$ cat config.mk
export PLATFORM = ihp-sg13g2
export DESIGN_NAME = pc_sequencer
export DESIGN_NICKNAME = d
export VERILOG_FILES = /design/src/rtl/pc_sequencer.sv
export SDC_FILE = /design/constraint.sdc
export NUM_CORES = 1
export LEC_CHECK = 0
export ABC_AREA = 1
export ABC_CLOCK_PERIOD_IN_PS = 1700
export BUFFER_PORTS_ARGS = -buffer_cell sg13g2_buf_1
export CAP_MARGIN = 5
export CORE_ASPECT_RATIO = 0.6
export CORE_MARGIN = 17
export CORE_UTILIZATION = 50
export DETAILED_ROUTE_END_ITERATION = 10
export PLACE_DENSITY = 0.75
export REMOVE_ABC_BUFFERS = 1
export SETUP_SLACK_MARGIN = 0.2
export SYNTH_ARGS = -nofsm -noshare
export SYNTH_HDL_FRONTEND = slang
export SYNTH_SLANG_ARGS = --single-unit
$ cat constraint.sdc
create_clock -name Clk -period 1.7 [get_ports Clk]
set_input_delay 0.17 -clock Clk [delete_from_list [all_inputs] [get_ports Clk]]
set_output_delay 0.17 -clock Clk [all_outputs]
set_load 0.03 [all_outputs]
$ cat src/rtl/pc_sequencer.sv
// Run-control sequencer: clears, advances, jumps or holds the 8-bit PC and strobes instruction commit.
// Optional build macro PC_SEQ_MEM_READY_EN: memory stalls end on MemReady instead of a fixed count.
module pc_sequencer #(
  parameter int unsigned STALL_CYCLES = 4,
  parameter logic [7:0]  PC_MAX       = 8'hFF,
  parameter int unsigned CNT_W        = 16
) (
  input  logic             Clk,
  input  logic             Reset,
  input  logic             Start,
  input  logic [7:0]       PC,
  input  logic             MemOp,
  input  logic             BranchEn,
  input  logic             Zero,
  input  logic             HaltOp,
`ifdef PC_SEQ_MEM_READY_EN
  input  logic             MemReady,
`endif
  output logic             PcClear,
  output logic             PcAdvance,
  output logic             PcJump,
  output logic             RegWriteEn,
  output logic             Busy,
  output logic             Done,
  output logic [CNT_W-1:0] CycleCount,
  output logic [7:0]       StallCount
);

  typedef enum logic [2:0] {
    S_IDLE,
    S_CLEAR,
    S_RUN,
    S_STALL,
    S_DONE
  } state_t;

  state_t           state_q, state_d;
  logic [3:0]       stall_q, stall_d;
  logic [CNT_W-1:0] cyc_q, cyc_d;
  logic [7:0]       stc_q, stc_d;
  logic             busy_q, busy_d;
  logic             done_q, done_d;
  logic             commit;
  logic             stall_done;

`ifdef PC_SEQ_MEM_READY_EN
  assign stall_done = MemReady;
`else
  localparam logic [3:0] STALL_LAST = 4'(STALL_CYCLES - 1);
  assign stall_done = (stall_q == STALL_LAST);
`endif

  always_ff @(posedge Clk) begin
    if (Reset) begin
      state_q <= S_IDLE;
      stall_q <= '0;
      cyc_q   <= '0;
      stc_q   <= '0;
      busy_q  <= 1'b0;
      done_q  <= 1'b0;
    end else begin
      state_q <= state_d;
      stall_q <= stall_d;
      cyc_q   <= cyc_d;
      stc_q   <= stc_d;
      busy_q  <= busy_d;
      done_q  <= done_d;
    end
  end

  always_comb begin
    state_d    = state_q;
    stall_d    = stall_q;
    cyc_d      = cyc_q;
    stc_d      = stc_q;
    commit     = 1'b0;
    PcClear    = 1'b0;
    PcAdvance  = 1'b0;
    PcJump     = 1'b0;
    RegWriteEn = 1'b0;

    case (state_q)
      S_IDLE, S_DONE: begin
        if (Start) begin
          state_d = S_CLEAR;
          cyc_d   = '0;
          stc_d   = '0;
        end
      end
      S_CLEAR: begin
        PcClear = 1'b1;
        state_d = S_RUN;
        cyc_d   = (cyc_q != '1) ? cyc_q + 1'b1 : cyc_q;
      end
      S_RUN: begin
        cyc_d = (cyc_q != '1) ? cyc_q + 1'b1 : cyc_q;
        if (HaltOp) begin
          state_d = S_DONE;
        end else if (MemOp) begin
          stall_d = 4'd1;
          state_d = S_STALL;
        end else begin
          commit = 1'b1;
        end
      end
      S_STALL: begin
        cyc_d   = (cyc_q != '1) ? cyc_q + 1'b1 : cyc_q;
        stc_d   = (stc_q != 8'hFF) ? stc_q + 8'd1 : stc_q;
        stall_d = (stall_q != 4'hF) ? stall_q + 4'd1 : stall_q;
        commit  = stall_done;
      end
      default: state_d = S_IDLE;
    endcase

    // Shared commit decode for RUN and the final STALL cycle; a commit at PC_MAX ends the run.
    if (commit) begin
      RegWriteEn = 1'b1;
      if (BranchEn && Zero) begin
        PcJump  = 1'b1;
        state_d = S_RUN;
      end else if (PC == PC_MAX) begin
        state_d = S_DONE;
      end else begin
        PcAdvance = 1'b1;
        state_d   = S_RUN;
      end
    end

    // Reset wins the cycle it is asserted in: no PC move or commit escapes.
    if (Reset) begin
      PcClear    = 1'b0;
      PcAdvance  = 1'b0;
      PcJump     = 1'b0;
      RegWriteEn = 1'b0;
    end

    busy_d = (state_d == S_CLEAR) || (state_d == S_RUN) || (state_d == S_STALL);
    done_d = (state_d == S_DONE);
  end

  assign Busy       = busy_q;
  assign Done       = done_q;
  assign CycleCount = cyc_q;
  assign StallCount = stc_q;

endmodule

$ cat ihp-sg13g2_excerpts/config.mk
# From ihp-sg13g2/config.mk (excerpt)
# The design's config.mk overrides what is set with ?=.
export DONT_USE_CELLS += \
sg13g2_lgcp_1 \
sg13g2_sighold \
sg13g2_slgcp_1 \
sg13g2_dfrbp_2
export IO_PLACER_V ?= Metal2
export IO_PLACER_H ?= Metal3
export MIN_ROUTING_LAYER    ?= Metal2
export MAX_ROUTING_LAYER    ?= Metal5
$ cat ihp-sg13g2_excerpts/tech.lef
# From ihp-sg13g2/lef/sg13g2_tech.lef (excerpt)
LAYER Metal2
  TYPE ROUTING ;
  DIRECTION VERTICAL ;
  PITCH 0.48 ;
  WIDTH 0.20 ;
END Metal2
LAYER Metal3
  TYPE ROUTING ;
  DIRECTION HORIZONTAL ;
  PITCH 0.42 ;
  WIDTH 0.20 ;
END Metal3
LAYER Metal4
  TYPE ROUTING ;
  DIRECTION VERTICAL ;
  PITCH 0.48 ;
  WIDTH 0.20 ;
END Metal4
LAYER Metal5
  TYPE ROUTING ;
  DIRECTION HORIZONTAL ;
  PITCH 0.42 ;
  WIDTH 0.20 ;
END Metal5
# From ihp-sg13g2/lef/sg13g2_stdcell.lef (excerpt)
SITE CoreSite
  CLASS CORE ;
  SIZE 0.48 BY 3.78 ;
END CoreSite
$ cat ihp-sg13g2_excerpts/setRC.tcl
# From ihp-sg13g2/setRC.tcl (excerpt)
# Resistance in kohm and capacitance in pF, per um of wire. Final timing uses extracted values instead.
set_layer_rc -layer Metal2 -resistance 2.53519E-03 -capacitance 1.69121E-04
set_layer_rc -layer Metal3 -resistance 1.54329E-03 -capacitance 1.82832E-04
set_layer_rc -layer Metal4 -resistance 6.31424E-04 -capacitance 1.66454E-04
set_layer_rc -layer Metal5 -resistance 6.84051E-04 -capacitance 8.57431E-05
set_wire_rc -signal -resistance 2.07259E-03 -capacitance 1.73072E-04
set_wire_rc -clock -resistance 2.48603E-03 -capacitance 1.44812E-04
$ cat ihp-sg13g2_excerpts/cells.lib
/* An excerpt, not the whole library; the values are those that the flow read. It holds, for a
   selection of cell families, the type with the most instances after synthesis of the first run.
   Some cells of the worst setup path after synthesis of the first run are included. Delay tables
   are given for some arcs of that path. Further tables are examples, with their first few index
   points only. Other cells, attributes and tables are omitted. */
/* ihp-sg13g2/lib/sg13g2_stdcell_typ_1p20V_25C.lib */
library (sg13g2_stdcell_typ_1p20V_25C) {
  delay_model : table_lookup;
  capacitive_load_unit (1,pf);
  leakage_power_unit : "1pW";
  time_unit : "1ns";
  voltage_unit : "1V";
  input_threshold_pct_fall : 50;
  input_threshold_pct_rise : 50;
  nom_temperature : 25;
  nom_voltage : 1.2;
  output_threshold_pct_fall : 50;
  output_threshold_pct_rise : 50;
  slew_lower_threshold_pct_fall : 20;
  slew_lower_threshold_pct_rise : 20;
  slew_upper_threshold_pct_fall : 80;
  slew_upper_threshold_pct_rise : 80;
  operating_conditions (sg13g2_stdcell_typ_1p20V_25C) {
    process : 1;
    temperature : 25;
    voltage : 1.2;
  }
  lu_table_template (TIMING_DELAY_7x7ds1) {
    variable_1 : input_net_transition;
    variable_2 : total_output_net_capacitance;
  }
  power_lut_template (passive_POWER_7x1ds1) {
    variable_1 : input_transition_time;
  }
  cell (sg13g2_a21oi_1) {
    area : 9.072;
    cell_leakage_power : 114.477;
    pin (Y) {
      direction : "output";
      function : "!((A1*A2)+B1)";
      max_capacitance : 0.3;
    }
    pin (A1) {
      direction : "input";
      capacitance : 0.00301392;
    }
    pin (A2) {
      direction : "input";
      capacitance : 0.00304949;
    }
    pin (B1) {
      direction : "input";
      capacitance : 0.00287829;
    }
  }
  cell (sg13g2_buf_4) {
    area : 14.5152;
    pin (X) {
      direction : "output";
      function : "A";
      max_capacitance : 1.2;
      timing () {
        related_pin : "A";
        timing_sense : positive_unate;
        timing_type : combinational;
        cell_fall (TIMING_DELAY_7x7ds1) {
          index_1 ("0.0186, 0.0966, 0.174, 0.3294, 0.6408, 1.263, 2.5074");
          index_2 ("0.001, 0.0936, 0.156, 0.2592, 0.432, 0.72, 1.2");
          values ( \
            "0.0624446, 0.126646, 0.162059, 0.219971, 0.3164, 0.47678, 0.744084", \
            "0.0998451, 0.165055, 0.200625, 0.258456, 0.354944, 0.515315, 0.782426", \
            "0.124525, 0.191821, 0.227359, 0.285247, 0.381483, 0.541902, 0.809068", \
            "0.159644, 0.231784, 0.267445, 0.325087, 0.421314, 0.581694, 0.848629", \
            "0.206049, 0.287523, 0.324136, 0.381138, 0.476863, 0.636349, 0.903047", \
            "0.260422, 0.356317, 0.393672, 0.451581, 0.546171, 0.704788, 0.970741", \
            "0.316414, 0.433542, 0.476436, 0.536923, 0.632485, 0.792146, 1.05667" \
          );
        }
      }
    }
    pin (A) {
      direction : "input";
      capacitance : 0.00370215;
    }
  }
  cell (sg13g2_dfrbpq_1) {
    area : 48.9888;
    cell_leakage_power : 510.516;
    pin (Q) {
      direction : "output";
      function : "IQ";
      max_capacitance : 0.3;
      timing () {
        related_pin : "CLK";
        timing_sense : non_unate;
        timing_type : rising_edge;
        cell_rise (TIMING_DELAY_7x7ds1) {
          index_1 ("0.0186, 0.0966, 0.174, 0.3294, 0.6408, 1.263, 2.5074");
          index_2 ("0.001, 0.0234, 0.039, 0.0648, 0.108, 0.18, 0.3");
          values ( \
            "0.156312, 0.221556, 0.264872, 0.336742, 0.456284, 0.655461, 0.98727", \
            "0.193883, 0.259702, 0.303134, 0.374646, 0.494267, 0.693571, 1.02603", \
            "0.219552, 0.28525, 0.328671, 0.400172, 0.519756, 0.718981, 1.05283", \
            "0.258003, 0.323679, 0.367198, 0.438686, 0.558207, 0.75734, 1.0894", \
            "0.313349, 0.378983, 0.422406, 0.494019, 0.613563, 0.812697, 1.14462", \
            "0.389671, 0.455303, 0.498808, 0.570266, 0.689911, 0.889149, 1.22102", \
            "0.492522, 0.55849, 0.601935, 0.673454, 0.793027, 0.992345, 1.32417" \
          );
        }
      }
    }
    pin (CLK) {
      direction : "input";
      capacitance : 0.00276968;
      internal_power () {
        rise_power (passive_POWER_7x1ds1) {
          index_1 ("0.0186, 0.0966, 0.174");
          values ( \
            "0.0110468, 0.0106605, 0.0106869" \
          );
        }
      }
    }
    pin (D) {
      direction : "input";
      capacitance : 0.00141962;
    }
    pin (RESET_B) {
      direction : "input";
      capacitance : 0.00508666;
    }
    ff (IQ,IQN) {
      clear : "RESET_B'";
      clocked_on : "CLK";
      next_state : "D";
    }
  }
  cell (sg13g2_inv_1) {
    area : 5.4432;
    cell_leakage_power : 63.0032;
    pin (Y) {
      direction : "output";
      function : "!(A)";
      max_capacitance : 0.3;
    }
    pin (A) {
      direction : "input";
      capacitance : 0.00286745;
    }
  }
  cell (sg13g2_nand2_1) {
    area : 7.2576;
    cell_leakage_power : 81.2456;
    pin (Y) {
      direction : "output";
      function : "!(A*B)";
      max_capacitance : 0.3;
      timing () {
        related_pin : "A";
        timing_sense : negative_unate;
        timing_type : combinational;
        cell_rise (TIMING_DELAY_7x7ds1) {
          index_1 ("0.0186, 0.0966, 0.174, 0.3294, 0.6408, 1.263, 2.5074");
          index_2 ("0.001, 0.0234, 0.039, 0.0648, 0.108, 0.18, 0.3");
          values ( \
            "0.022718, 0.0868603, 0.130096, 0.20142, 0.320847, 0.520133, 0.85146", \
            "0.0437056, 0.129513, 0.174291, 0.246105, 0.365471, 0.565524, 0.89649", \
            "0.0541793, 0.163308, 0.213434, 0.287968, 0.407899, 0.606988, 0.938816", \
            "0.0673349, 0.215685, 0.278617, 0.36541, 0.493274, 0.695091, 1.0268", \
            "0.0822709, 0.29173, 0.37664, 0.49014, 0.644312, 0.865312, 1.20561", \
            "0.0964593, 0.388683, 0.511224, 0.665425, 0.871485, 1.1448, 1.53076", \
            "0.10454, 0.507495, 0.681373, 0.905076, 1.19194, 1.56387, 2.05647" \
          );
        }
      }
    }
    pin (A) {
      direction : "input";
      capacitance : 0.00288593;
    }
    pin (B) {
      direction : "input";
      capacitance : 0.00297812;
    }
  }
  cell (sg13g2_nor2_1) {
    area : 7.2576;
    cell_leakage_power : 82.9235;
    pin (Y) {
      direction : "output";
      function : "!(A+B)";
      max_capacitance : 0.3;
    }
    pin (A) {
      direction : "input";
      capacitance : 0.00304068;
    }
    pin (B) {
      direction : "input";
      capacitance : 0.00291906;
    }
  }
}
; Cells and area after synthesis of the first run, for the excerpt's cell types
[synth_cell_usage]
columns = cell, count, area_um2
row1 = nand2_1, 55, 399.2
row2 = inv_1, 39, 212.3
row3 = nor2_1, 38, 275.8
row4 = dfrbpq_1, 32, 1567.6
row5 = a21oi_1, 20, 181.4
row6 = buf_4, 1, 14.5
row7 = other types (14), 77, 734.8
row8 = all cells, 262, 3385.6

; Slew, load and delay along the worst setup path after synthesis of the first run
; No wires, ideal clock.
[synth_launch]
path_kind = register to register
launch_clock_arrival_ns = 0.0000
[synth_path_arcs]
columns = cell, arc, edge_in_out, input_slew_ns, load_cap_pF, cell_delay_ns, out_arrival_ns
row1 = dfrbpq_1, CLK to Q, rise to rise, 0.0000, 0.0359, 0.2472, 0.2472
row2 = inv_1, A to Y, rise to fall, 0.1533, 0.0119, 0.0939, 0.3411
row3 = nor3_2, A to Y, fall to rise, 0.0673, 0.0117, 0.1335, 0.4746
row4 = nand4_1, A to Y, rise to fall, 0.1158, 0.0140, 0.1980, 0.6726
row5 = nor3_2, C to Y, fall to rise, 0.1996, 0.0058, 0.1119, 0.7845
row6 = nand4_1, A to Y, rise to fall, 0.0994, 0.0171, 0.2180, 1.0024
row7 = nor3_2, C to Y, fall to rise, 0.2260, 0.0088, 0.1315, 1.1340
row8 = nand3_1, A to Y, rise to fall, 0.1197, 0.0028, 0.0869, 1.2208
row9 = nand2_1, A to Y, fall to rise, 0.0659, 0.0084, 0.0608, 1.2816
row10 = nand2_2, A to Y, rise to fall, 0.0529, 0.0090, 0.0560, 1.3376
row11 = buf_4, A to X, fall to fall, 0.0448, 0.0284, 0.0941, 1.4318
row12 = nand2_1, A to Y, fall to rise, 0.0371, 0.0029, 0.0336, 1.4654
row13 = nand2_1, A to Y, rise to fall, 0.0342, 0.0028, 0.0428, 1.5082
row14 = nor2_1, B to Y, fall to rise, 0.0422, 0.0014, 0.0449, 1.5530
[synth_capture]
arrival_ns = 1.5530
required_time_ns = 1.5793
setup_slack_ns = 0.0262

==> flow_summary_export.csv, run 1 <==
group,metric,value,unit
timing,clock.fmax,589.0,MHz
placed_design,place_inst,346,
timing,drv_fanout,0,
critical_path,crit_arrival,1800,ps
grt,antenna_found_initial,0,
floorplanning,io_pins,45,
placed_design,gp_congestion,0.5781,
cells_and_area,most-common-layout-cells,"73 x buf_1, 34 x inv_1, 32 x tiehi, 32 x nor2_1, 32 x nand2_1",
pwr,peakVddDrop,0.007824,V
clock_network,holdBufCountCts,0,
logic_synthesis,avgSynthCellArea,12.92,sq um
clock_network,cts_tree,"done",
placed_design,hpwl,5460,microns
logic_synthesis,yosysWarnings,1,
logic_synthesis,yosysUniqueCellTypes,20,
clock_network,cts-root-buf,"buf_4",
clock_network,clkTransAtPathRegs,40,ps
cells_and_area,final_area,0.004561,sq mm
pwr,powerDensity,390.3,mW/mm^2
timing,rsz0062_at_grt,"true",
critical_path,path_max_fanout,5,
logic_synthesis,yosysSeqAreaShare,46.30,%
critical_path,start_kind,"flip-flop",
floorplanning,core.rowCount,16,
cells_and_area,fin_cells,380,
drt,routed_wl,7476,microns
hold_path,hp-class,"in -> reg",
critical_path,end_kind,"flip-flop",
clock_network,htree_num_levels,3,
pwr,p_leak,137.2,nW
run_status,status,"finished clean",
timing,layout_min_cycle_time,1698,ps
floorplanning,die_width,140.2,microns
floorplanning,start_util,53.01,%
timing,min_period_over_period,99.88,%
timing,maxSlewViolCount,0,
timing,hold_viol,0,
clock_network,clockBufferDepth,2,
job,maxCapViolCount,0,
critical_path,cpPeakStageDelay,190,ps
logic_synthesis,synthMuxAreaShare,0,%
drt,vias,2016,
cells_and_area,drive_gt1_share,19.21,%
timing,setup_ws,2.122,ps
drt,drc,0,
floorplanning,coreArea,0.006387,sq mm
logic_synthesis,netlist_area,0.003386,sq mm
critical_path,path_class,"reg -> reg",
floorplanning,die_area,0.01371,sq mm
logic_synthesis,ys_ff_latch,32,
grt,gr-usage-all-layers,7.441,%
timing,finalSetupViolations,0,
cells_and_area,antenna_cells,0,
clock_network,clock_sinks,32,
grt,grt_pass1_wl,11430,microns
placed_design,dp_slack,19.69,ps
cells_and_area,syn_to_final_growth,34.73,%
logic_synthesis,synth_comb_area_leader,"simple AND/OR/NAND/NOR gates",
clock_network,numCtsBuffers,9,
placed_design,portBuffers,44,
critical_path,worstPathCellList,"nand2_2, nor3_2, nand4_1, nor3_2, nand4_1, nor3_2, nand3_1, nand2_2, nand2_2, buf_2, nand2_2, nand2_2, nor2_2",
pwr,p_total,1.780,mW
logic_synthesis,synth_simple_gate_area_share,37.30,%
grt,grt_pass1_vias,1945,
drt,drtIter0Drc,107,
logic_synthesis,synth_xor_xnor_area_share,0,%
timing,finalSetupTns,0,ps
drt,drtAntennaViolNets,0,
placed_design,placed_cell_area,0.003986,sq mm
clock_network,clk_latency,220,ps
critical_path,required,1800,ps
floorplanning,num_tap_cells,0,
logic_synthesis,synth_compound_area_share,7.876,%
timing,worst_pin_slew,407.8,ps
grt,grt_overflow,0,
timing,max_slew_margin,83.74,%
logic_synthesis,synthCells,262,
grt,grt_max_degree,9,
floorplanning,die_y,97.74,microns
critical_path,slowest_stage,"dfrbpq_2",
drt,post_drt_via_cell_ratio,5.305,
critical_path,worst_path_most_repeated_cell,"nand2_2",
cells_and_area,nets,397,
cells_and_area,final_common_cell,"buf_1",
cells_and_area,fillers,314,
timing,fin_skew,6.192,ps
drt,drt_first_pass_iters,4,
drt,wl_per_cell,19.67,microns
## sequential cells by signal, indices dropped and copies added, names as in the netlist
name,count
Busy,1
CycleCount,16
StallCount,8
stall_q,4
state_q,3
## where the power goes
part	switching [mW]	internal (mW)
clock	0.167	0.193
combinational	0.201	0.122
sequential	0.0215	1.08
## worst max-delay path, delay by kind of cell (launching register included)
family / cells / cell delay (ps)
flip-flops: 1 / 190
AND/OR/NAND/NOR: 12 / 1260
buffers and inverters: 1 / 130
## metal layers
| metal | wire length, microns | global-route usage (%) | vias to the layer above | share of wire [%] |
|---|---|---|---|---|
| Metal4 | 367 | 0 | 0 | 4.9 |
| Metal2 | 3698 | 17.13 | 870 | 49 |
| Metal5 | 0 | 0 | - | 0 |
| Metal3 | 3410 | 13.12 | 76 | 46 |
| Metal1 | - | - | 1070 | - |
## per-stage QoR
stage,hold slack (ps),utilization (%)
after global placement,280.3,62.41
after detailed placement,289.3,62.41
after global routing,166.6,71.42
final,159.3,71.42
after CTS,163.6,67.87
after floorplan,222.7,-
## repair_timing
action	4_1_cts	5_1_grt
setup buffers	16	9
endpoints found under the setup margin	18	27
gates resized for setup	23	40
pin swaps	7	11
## final timing paths
kind,from,endpoint,slack [ps],cells after the start
setup / recovery,CycleCount[1]$_SDFFE_PP0P_,CycleCount[7]$_SDFFE_PP0P_,2,13
hold / removal,Reset,Busy$_SDFF_PP0_,160,2
setup reg to reg,CycleCount[1]$_SDFFE_PP0P_,CycleCount[7]$_SDFFE_PP0P_,2,13
hold reg to reg,stall_q[1]$_SDFFE_PP0P_,stall_q[1]$_SDFFE_PP0P_,300,2
## logic make-up after synthesis
kind of cell | count (synthesis)
AO/OA/AOI/OAI | 29
buffers and inverters | 47
flip-flops | 32
AND/OR/NAND/NOR | 153
other | 1
## cells in the mapped netlist
library cell,count,share of area (%)
buf_1,5,1.1
nor4_1,2,0.64
nand4_1,4,1.3
a21oi_1,20,5.4
nand2b_1,2,0.54
buf_4,1,0.43
nor2_1,38,8.1
a22oi_1,2,0.64
nor3_2,3,1.4
nand2_1,55,12
tiehi,1,0.21
buf_2,2,0.54
nand2_2,2,0.64
nor2b_1,10,2.7
nor3_1,11,2.9
and3_1,2,0.75
inv_1,39,6.3
o21ai_1,7,1.9
nand3_1,24,6.4
dfrbpq_1,32,46
## area by class of cell
class,instances,area [sq um],area share (%)
multi-input cells,182,1684,36.91
flip-flops and latches,32,1573,34.49
repair buffers,86,720.3,15.79
tie cells,32,232.2,5.091
inverters,39,221.4,4.853
clock buffers,9,130.6,2.864
Power figures use the tool's default switching activity.
==> inputs of run 2 (changes only) <==
--- a/config.mk
+++ b/config.mk
@@ -12,6 +12,7 @@
 export CORE_ASPECT_RATIO = 0.6
 export CORE_MARGIN = 17
 export CORE_UTILIZATION = 50
+export CTS_BUF_LIST = sg13g2_buf_8
 export DETAILED_ROUTE_END_ITERATION = 10
 export PLACE_DENSITY = 0.75
 export REMOVE_ABC_BUFFERS = 1
==> run 2 against run 1 <==
  * Clock power up 63%
  * Maximum frequency up 3.9%
  * Die area unchanged
  * Sequential power about the same
  * Critical path depth stayed put
  * Cell area is 0.12% lower
  * Clock skew down 2.4 ps
  * Sequential cell count stayed put
  * Highest routed layer unchanged
==> flow_summary_export.csv, run 2 (synthesis results as in run 1) <==
group,metric,value,unit
critical_path,required,1750,ps
critical_path,cpPeakStageDelay,190,ps
floorplanning,io_pins,45,
floorplanning,coreArea,0.006387,sq mm
cells_and_area,syn_to_final_growth,34.57,%
cells_and_area,antenna_cells,0,
drt,drt_first_pass_iters,4,
drt,vias,1965,
drt,post_drt_via_cell_ratio,5.131,
drt,wl_per_cell,18.92,microns
pwr,powerDensity,436.4,mW/mm^2
drt,drc,0,
floorplanning,core.rowCount,16,
drt,routed_wl,7246,microns
floorplanning,die_y,97.74,microns
critical_path,cp_num_cells,13,
timing,finalSetupTns,0,ps
critical_path,slowest_stage,"dfrbpq_2",
critical_path,cpLargestDelayFamily,"simple AND/OR/NAND/NOR gates",
grt,globalRoute.busiestLayer,"Metal2",
critical_path,end_kind,"flip-flop",
run_status,status,"finished clean",
clock_network,htree_num_levels,3,
critical_path,worstPathCellList,"nand2_2, nor3_2, nand4_1, nor3_2, nand4_1, nor3_2, nand3_1, nand2_2, nand2_2, buf_4, buf_8, nand2_1, nor2b_1",
placed_design,portBuffers,44,
critical_path,worst-path-buf-inv,2,
cells_and_area,most-common-layout-cells,"76 x buf_1, 48 x nand2_1, 35 x inv_1, 34 x nor2_1, 32 x tiehi",
drt,wl_metal2,3650,microns
placed_design,hpwl,5460,microns
cells_and_area,drive_gt1_share,13.58,%
hold_path,hp-class,"in -> reg",
drt,drtIter0Drc,97,
cells_and_area,nets,400,
timing,min_period_over_period,96.12,%
critical_path,path_class,"reg -> reg",
timing,maxSlewViolCount,0,
critical_path,path_max_fanout,5,
timing,worst_pin_slew,368.0,ps
critical_path,rr_worst_depth,13,
critical_path,critPathLaunch,"CycleCount[0]$_SDFFE_PP0P_",
cells_and_area,largest_reg_flops,16,
grt,grt_pass1_vias,1922,
clock_network,clock_sinks,32,
critical_path,r2r-end,"CycleCount[9]$_SDFFE_PP0P_",
clock_network,clockBufferDepth,2,
critical_path,r2r_setup_slack,70,ps
timing,layout_min_cycle_time,1634,ps
grt,grt_max_degree,9,
drt,drtAntennaViolNets,0,
critical_path,start_kind,"flip-flop",
cells_and_area,final_common_cell,"buf_1",
grt,metal2_usage,17.13,%
timing,drv_fanout,0,
clock_network,cts-root-buf,"buf_8",
timing,whs,211.2,ps
clock_network,cts_tree,"done",
grt,antenna_found_initial,0,
job,maxCapViolCount,0,
floorplanning,num_tap_cells,0,
grt,grt_overflow,0,
timing,finalSetupViolations,0,
placed_design,gp_congestion,0.5781,
cells_and_area,final_area,0.004556,sq mm
pwr,peakVddDrop,0.005664,V
floorplanning,die_width,140.2,microns
placed_design,placed_cell_area,0.003986,sq mm
cells_and_area,final_core_util,71.34,%
grt,use_metal3,12.91,%
clock_network,clkTransAtPathRegs,20,ps
critical_path,r2r-start,"CycleCount[0]$_SDFFE_PP0P_",
drt,dr_wl_metal3,3375,microns
clock_network,numCtsBuffers,9,
grt,use_metal4,0,%
pwr,p_leak,136.7,nW
floorplanning,die_area,0.01371,sq mm
drt,wl_metal4,219,microns
timing,fin_skew,3.766,ps
floorplanning,start_util,53.01,%
grt,gr-usage-all-layers,7.381,%
critical_path,crit_arrival,1680,ps
clock_network,clk_latency,170,ps
timing,rsz0062_at_grt,"true",
grt,grt_pass1_wl,11330,microns
clock_network,holdBufCountCts,0,
timing,max_slew_margin,85.32,%
timing,clock.fmax,612.0,MHz
timing,hold_viol,0,
critical_path,critPathCapture,"CycleCount[9]$_SDFFE_PP0P_",
run 2: cell count changes in the layout (fill, tap and decap cells not counted), sizes merged:
cell and change:
buf +3
run 2: routing by layer:
metal | share of wire [%] | vias up
Metal1 | - | 1071
Metal2 | 50 | 859
Metal3 | 47 | 35
Metal4 | 3.0 | 0
Metal5 | 0 | -
run 2: worst min path at each step:
stage,endpoint,cells after the start,startpoint
2_1_floorplan,Busy$_SDFF_PP0_,1,Reset
3_3_place_gp,stall_q[1]$_SDFFE_PP0P_,2,stall_q[1]$_SDFFE_PP0P_
3_5_place_dp,stall_q[1]$_SDFFE_PP0P_,2,stall_q[1]$_SDFFE_PP0P_
4_1_cts,state_q[2]$_SDFF_PP0_,2,Reset
5_1_grt,state_q[1]$_SDFF_PP0_,2,Reset
6_report,state_q[2]$_SDFF_PP0_,2,Reset
run 2: worst reg2reg max path, stage by stage (launching register included):
cell and delay [ps]:
dfrbpq_2 190, nand2_2 70, nor3_2 90, nand4_1 150, nor3_2 120, nand4_1 180, nor3_2 130, nand3_1 120
nand2_2 70, nand2_2 90, buf_4 110, buf_8 80, nand2_1 30, nor2b_1 90
run 2: area by class of cell:
cell class                 count  area [sq um]
multi-input combinational    182          1597
tie                           32         232.2
fill                         321          1831
clock buffer                   9         212.3
inverter                      39         219.5
sequential                    32          1577
timing repair buffer          89         718.5
run 2: report_power, final:
part	switching, mW	total [mW]	internal (mW)
registers	0.0215	1.10	1.08
clock network	0.199	0.586	0.387
logic	0.187	0.301	0.114
run 2: per-stage QoR:
| step | total power, mW | setup WS, ps | std cells |
|---|---|---|---|
| floorplan | 1.268 | -176.3 | 285 |
| global placement | 1.350 | 162.5 | 346 |
| detailed placement | 1.355 | 19.69 | 346 |
| CTS | 1.964 | 89.88 | 368 |
| global route | 2.067 | -108.0 | 383 |
| finish | 1.988 | 65.91 | 383 |
run 2: what timing repair did:
action                     4_1_cts  5_1_grt
gates cloned                     0        0
setup endpoints to repair       18       27
setup buffers                   13       15
pin swaps                        4        9
gates resized for setup         15       25
==> inputs of run 3 (changes only) <==
==> constraint.sdc (replaced) <==
create_clock -name Clk -period 1.7 [get_ports Clk]
set_input_delay 0.255 -clock Clk [delete_from_list [all_inputs] [get_ports Clk]]
set_output_delay 0.255 -clock Clk [all_outputs]
set_load 0.03 [all_outputs]
==> run 3 against run 2 <==
  * Wire length is 0.86% higher
  * Maximum frequency fell by 0.61%
  * Die area did not move
  * Total power is 1.0% higher
  * Count of clock-buffer cells in the layout did not move
  * Hold slack improved by 82 ps
  * Clock power rose by 2%
  * Largest cell class unchanged
  * Largest power group unchanged
==> flow_summary_export.csv, run 3 (synthesis results as in run 1) <==
group,metric,value,unit
run_status,status,"finished clean",
cells_and_area,fillers,286,
floorplanning,die_area,0.01371,sq mm
clock_network,numCtsBuffers,9,
pwr,p_total,2.009,mW
drt,vias,1986,
critical_path,path_max_fanout,7,
pwr,switching_share,21.06,%
grt,grt_overflow,0,
timing,layout_min_cycle_time,1644,ps
placed_design,gp_congestion,0.5793,
critical_path,start_kind,"flip-flop",
clock_network,cts_tree,"done",
timing,hold_viol,0,
pwr,p_leak,141.2,nW
cells_and_area,final_core_util,72.22,%
grt,grt_pass1_vias,1914,
critical_path,end_kind,"flip-flop",
grt,grt_max_degree,9,
floorplanning,start_util,53.01,%
pwr,clkPwrFrac,29.7,%
cells_and_area,syn_to_final_growth,36.23,%
cells_and_area,nets,397,
critical_path,path_class,"reg -> reg",
pwr,p_int,1.586,mW
clock_network,clockBufferDepth,2,
critical_path,critPathCapture,"CycleCount[2]$_SDFFE_PP0P_",
clock_network,clock_sinks,32,
timing,drv_fanout,0,
critical_path,critPathLaunch,"CycleCount[1]$_SDFFE_PP0P_",
pwr,peakVddDrop,0.005103,V
pwr,netSwitchingPower,0.4230,mW
timing,rsz0062_at_grt,"true",
drt,drt_first_pass_iters,4,
timing,finalSetupViolations,0,
pwr,p_seq_share,54.8,%
drt,drtIter0Drc,113,
drt,highest_layer,"Metal5",
timing,maxSlewViolCount,0,
pwr,pwr-share-comb,15.5,%
clock_network,cts-root-buf,"buf_8",
drt,post_drt_via_cell_ratio,5.226,
critical_path,required,1740,ps
floorplanning,core.rowCount,16,
drt,drtAntennaViolNets,0,
drt,wl_per_cell,19.23,microns
floorplanning,die_y,97.74,microns
placed_design,portBuffers,44,
drt,routed_wl,7308,microns
timing,worst_pin_slew,216.3,ps
cells_and_area,largest_reg_flops,16,
clock_network,clk_latency,170,ps
floorplanning,io_pins,45,
cells_and_area,most-common-layout-cells,"73 x buf_1, 36 x nand2_1, 34 x inv_1, 32 x tiehi, 30 x nor2_1",
placed_design,placed_cell_area,0.003986,sq mm
cells_and_area,drive_gt1_share,18.42,%
critical_path,r2r-end,"CycleCount[2]$_SDFFE_PP0P_",
cells_and_area,antenna_cells,0,
timing,whs,292.8,ps
drt,dr_wl_metal3,3399,microns
floorplanning,coreArea,0.006387,sq mm
timing,min_period_over_period,96.72,%
clock_network,holdBufCountCts,0,
timing,fin_skew,3.237,ps
cells_and_area,final_area,0.004612,sq mm
clock_network,htree_num_levels,3,
drt,wl_metal2,3475,microns
grt,grt_pass1_wl,11190,microns
drt,drc,0,
critical_path,rr_worst_depth,13,
timing,max_slew_margin,91.37,%
clock_network,clkTransAtPathRegs,20,ps
pwr,powerDensity,435.6,mW/mm^2
timing,clock.fmax,608.2,MHz
critical_path,crit_arrival,1690,ps
grt,antenna_found_initial,0,
grt,gr-usage-all-layers,7.314,%
job,maxCapViolCount,0,
floorplanning,die_width,140.2,microns
critical_path,r2r-start,"CycleCount[1]$_SDFFE_PP0P_",
placed_design,hpwl,5186,microns
timing,finalSetupTns,0,ps
cells_and_area,final_common_cell,"buf_1",
hold_path,hp-class,"reg -> reg",
floorplanning,num_tap_cells,0,
critical_path,r2r_setup_slack,60,ps
drt,wl_metal4,422,microns
## run 3: changes by cell type in the layout (fill, tap and decap cells not counted), moves of 2 or more
cell | before | now
a21oi_1 | 17 | 15
a21oi_2 | 3 | 5
buf_1 | 76 | 73
nand2_1 | 48 | 36
nand2_2 | 9 | 21
nor2_1 | 34 | 30
nor2_2 | 4 | 8
## run 3: how the worst min path moves through the flow
stage                            startpoint                 endpoint  cells past startpoint
floorplan           stall_q[1]$_SDFFE_PP0P_  stall_q[1]$_SDFFE_PP0P_                      2
global placement    stall_q[1]$_SDFFE_PP0P_  stall_q[1]$_SDFFE_PP0P_                      2
detailed placement  stall_q[1]$_SDFFE_PP0P_  stall_q[1]$_SDFFE_PP0P_                      2
CTS                 stall_q[1]$_SDFFE_PP0P_  stall_q[1]$_SDFFE_PP0P_                      2
global route        stall_q[1]$_SDFFE_PP0P_  stall_q[1]$_SDFFE_PP0P_                      2
finish              stall_q[1]$_SDFFE_PP0P_  stall_q[1]$_SDFFE_PP0P_                      2
## run 3: cell type report
type	count	area, sq um	area share [%]
multi-input cells	182	1666	36.11
repair buffers	86	705.8	15.30
inverters	39	221.4	4.799
tie cells	32	232.2	5.035
clock buffers	9	212.3	4.603
flip-flops and latches	32	1575	34.15
## run 3: worst max-delay path, cell delays in order (launching register included)
cell	delay [ps]
dfrbpq_2	180
nand2_2	60
nor3_2	120
nand4_1	150
nor3_2	120
nand4_1	170
nor3_2	110
nand3_1	120
nand2_2	70
nand2_2	140
buf_8	140
nand2_2	30
nand2_1	40
nor2_1	70
## run 3: timing repair
item,in CTS,in global routing
pin swaps,8,14
setup buffers,16,9
gates resized for setup,21,40
endpoints found under the setup margin,22,26
## run 3: power groups by stage
stage,clock [mW],sequential [mW],combinational (mW)
floorplan,0,1.14,0.131
global placement,0,1.11,0.243
detailed placement,0,1.11,0.245
CTS,0.600,1.10,0.275
global route,0.634,1.10,0.342
finish,0.596,1.10,0.312
## run 3: per-stage QoR
step / setup WS (ps) / instances
global placement: 172.1 / 346
floorplan: -176.3 / 285
detailed placement: 50.76 / 346
finish: 55.81 / 380
CTS: 83.98 / 371
global route: -125.0 / 380
## run 3: per-layer routing
layer	vias to the layer above	GRT usage [%]
Metal5	-	0
Metal4	2	0.3510
Metal3	73	12.71
Metal2	846	16.74
Metal1	1065	-
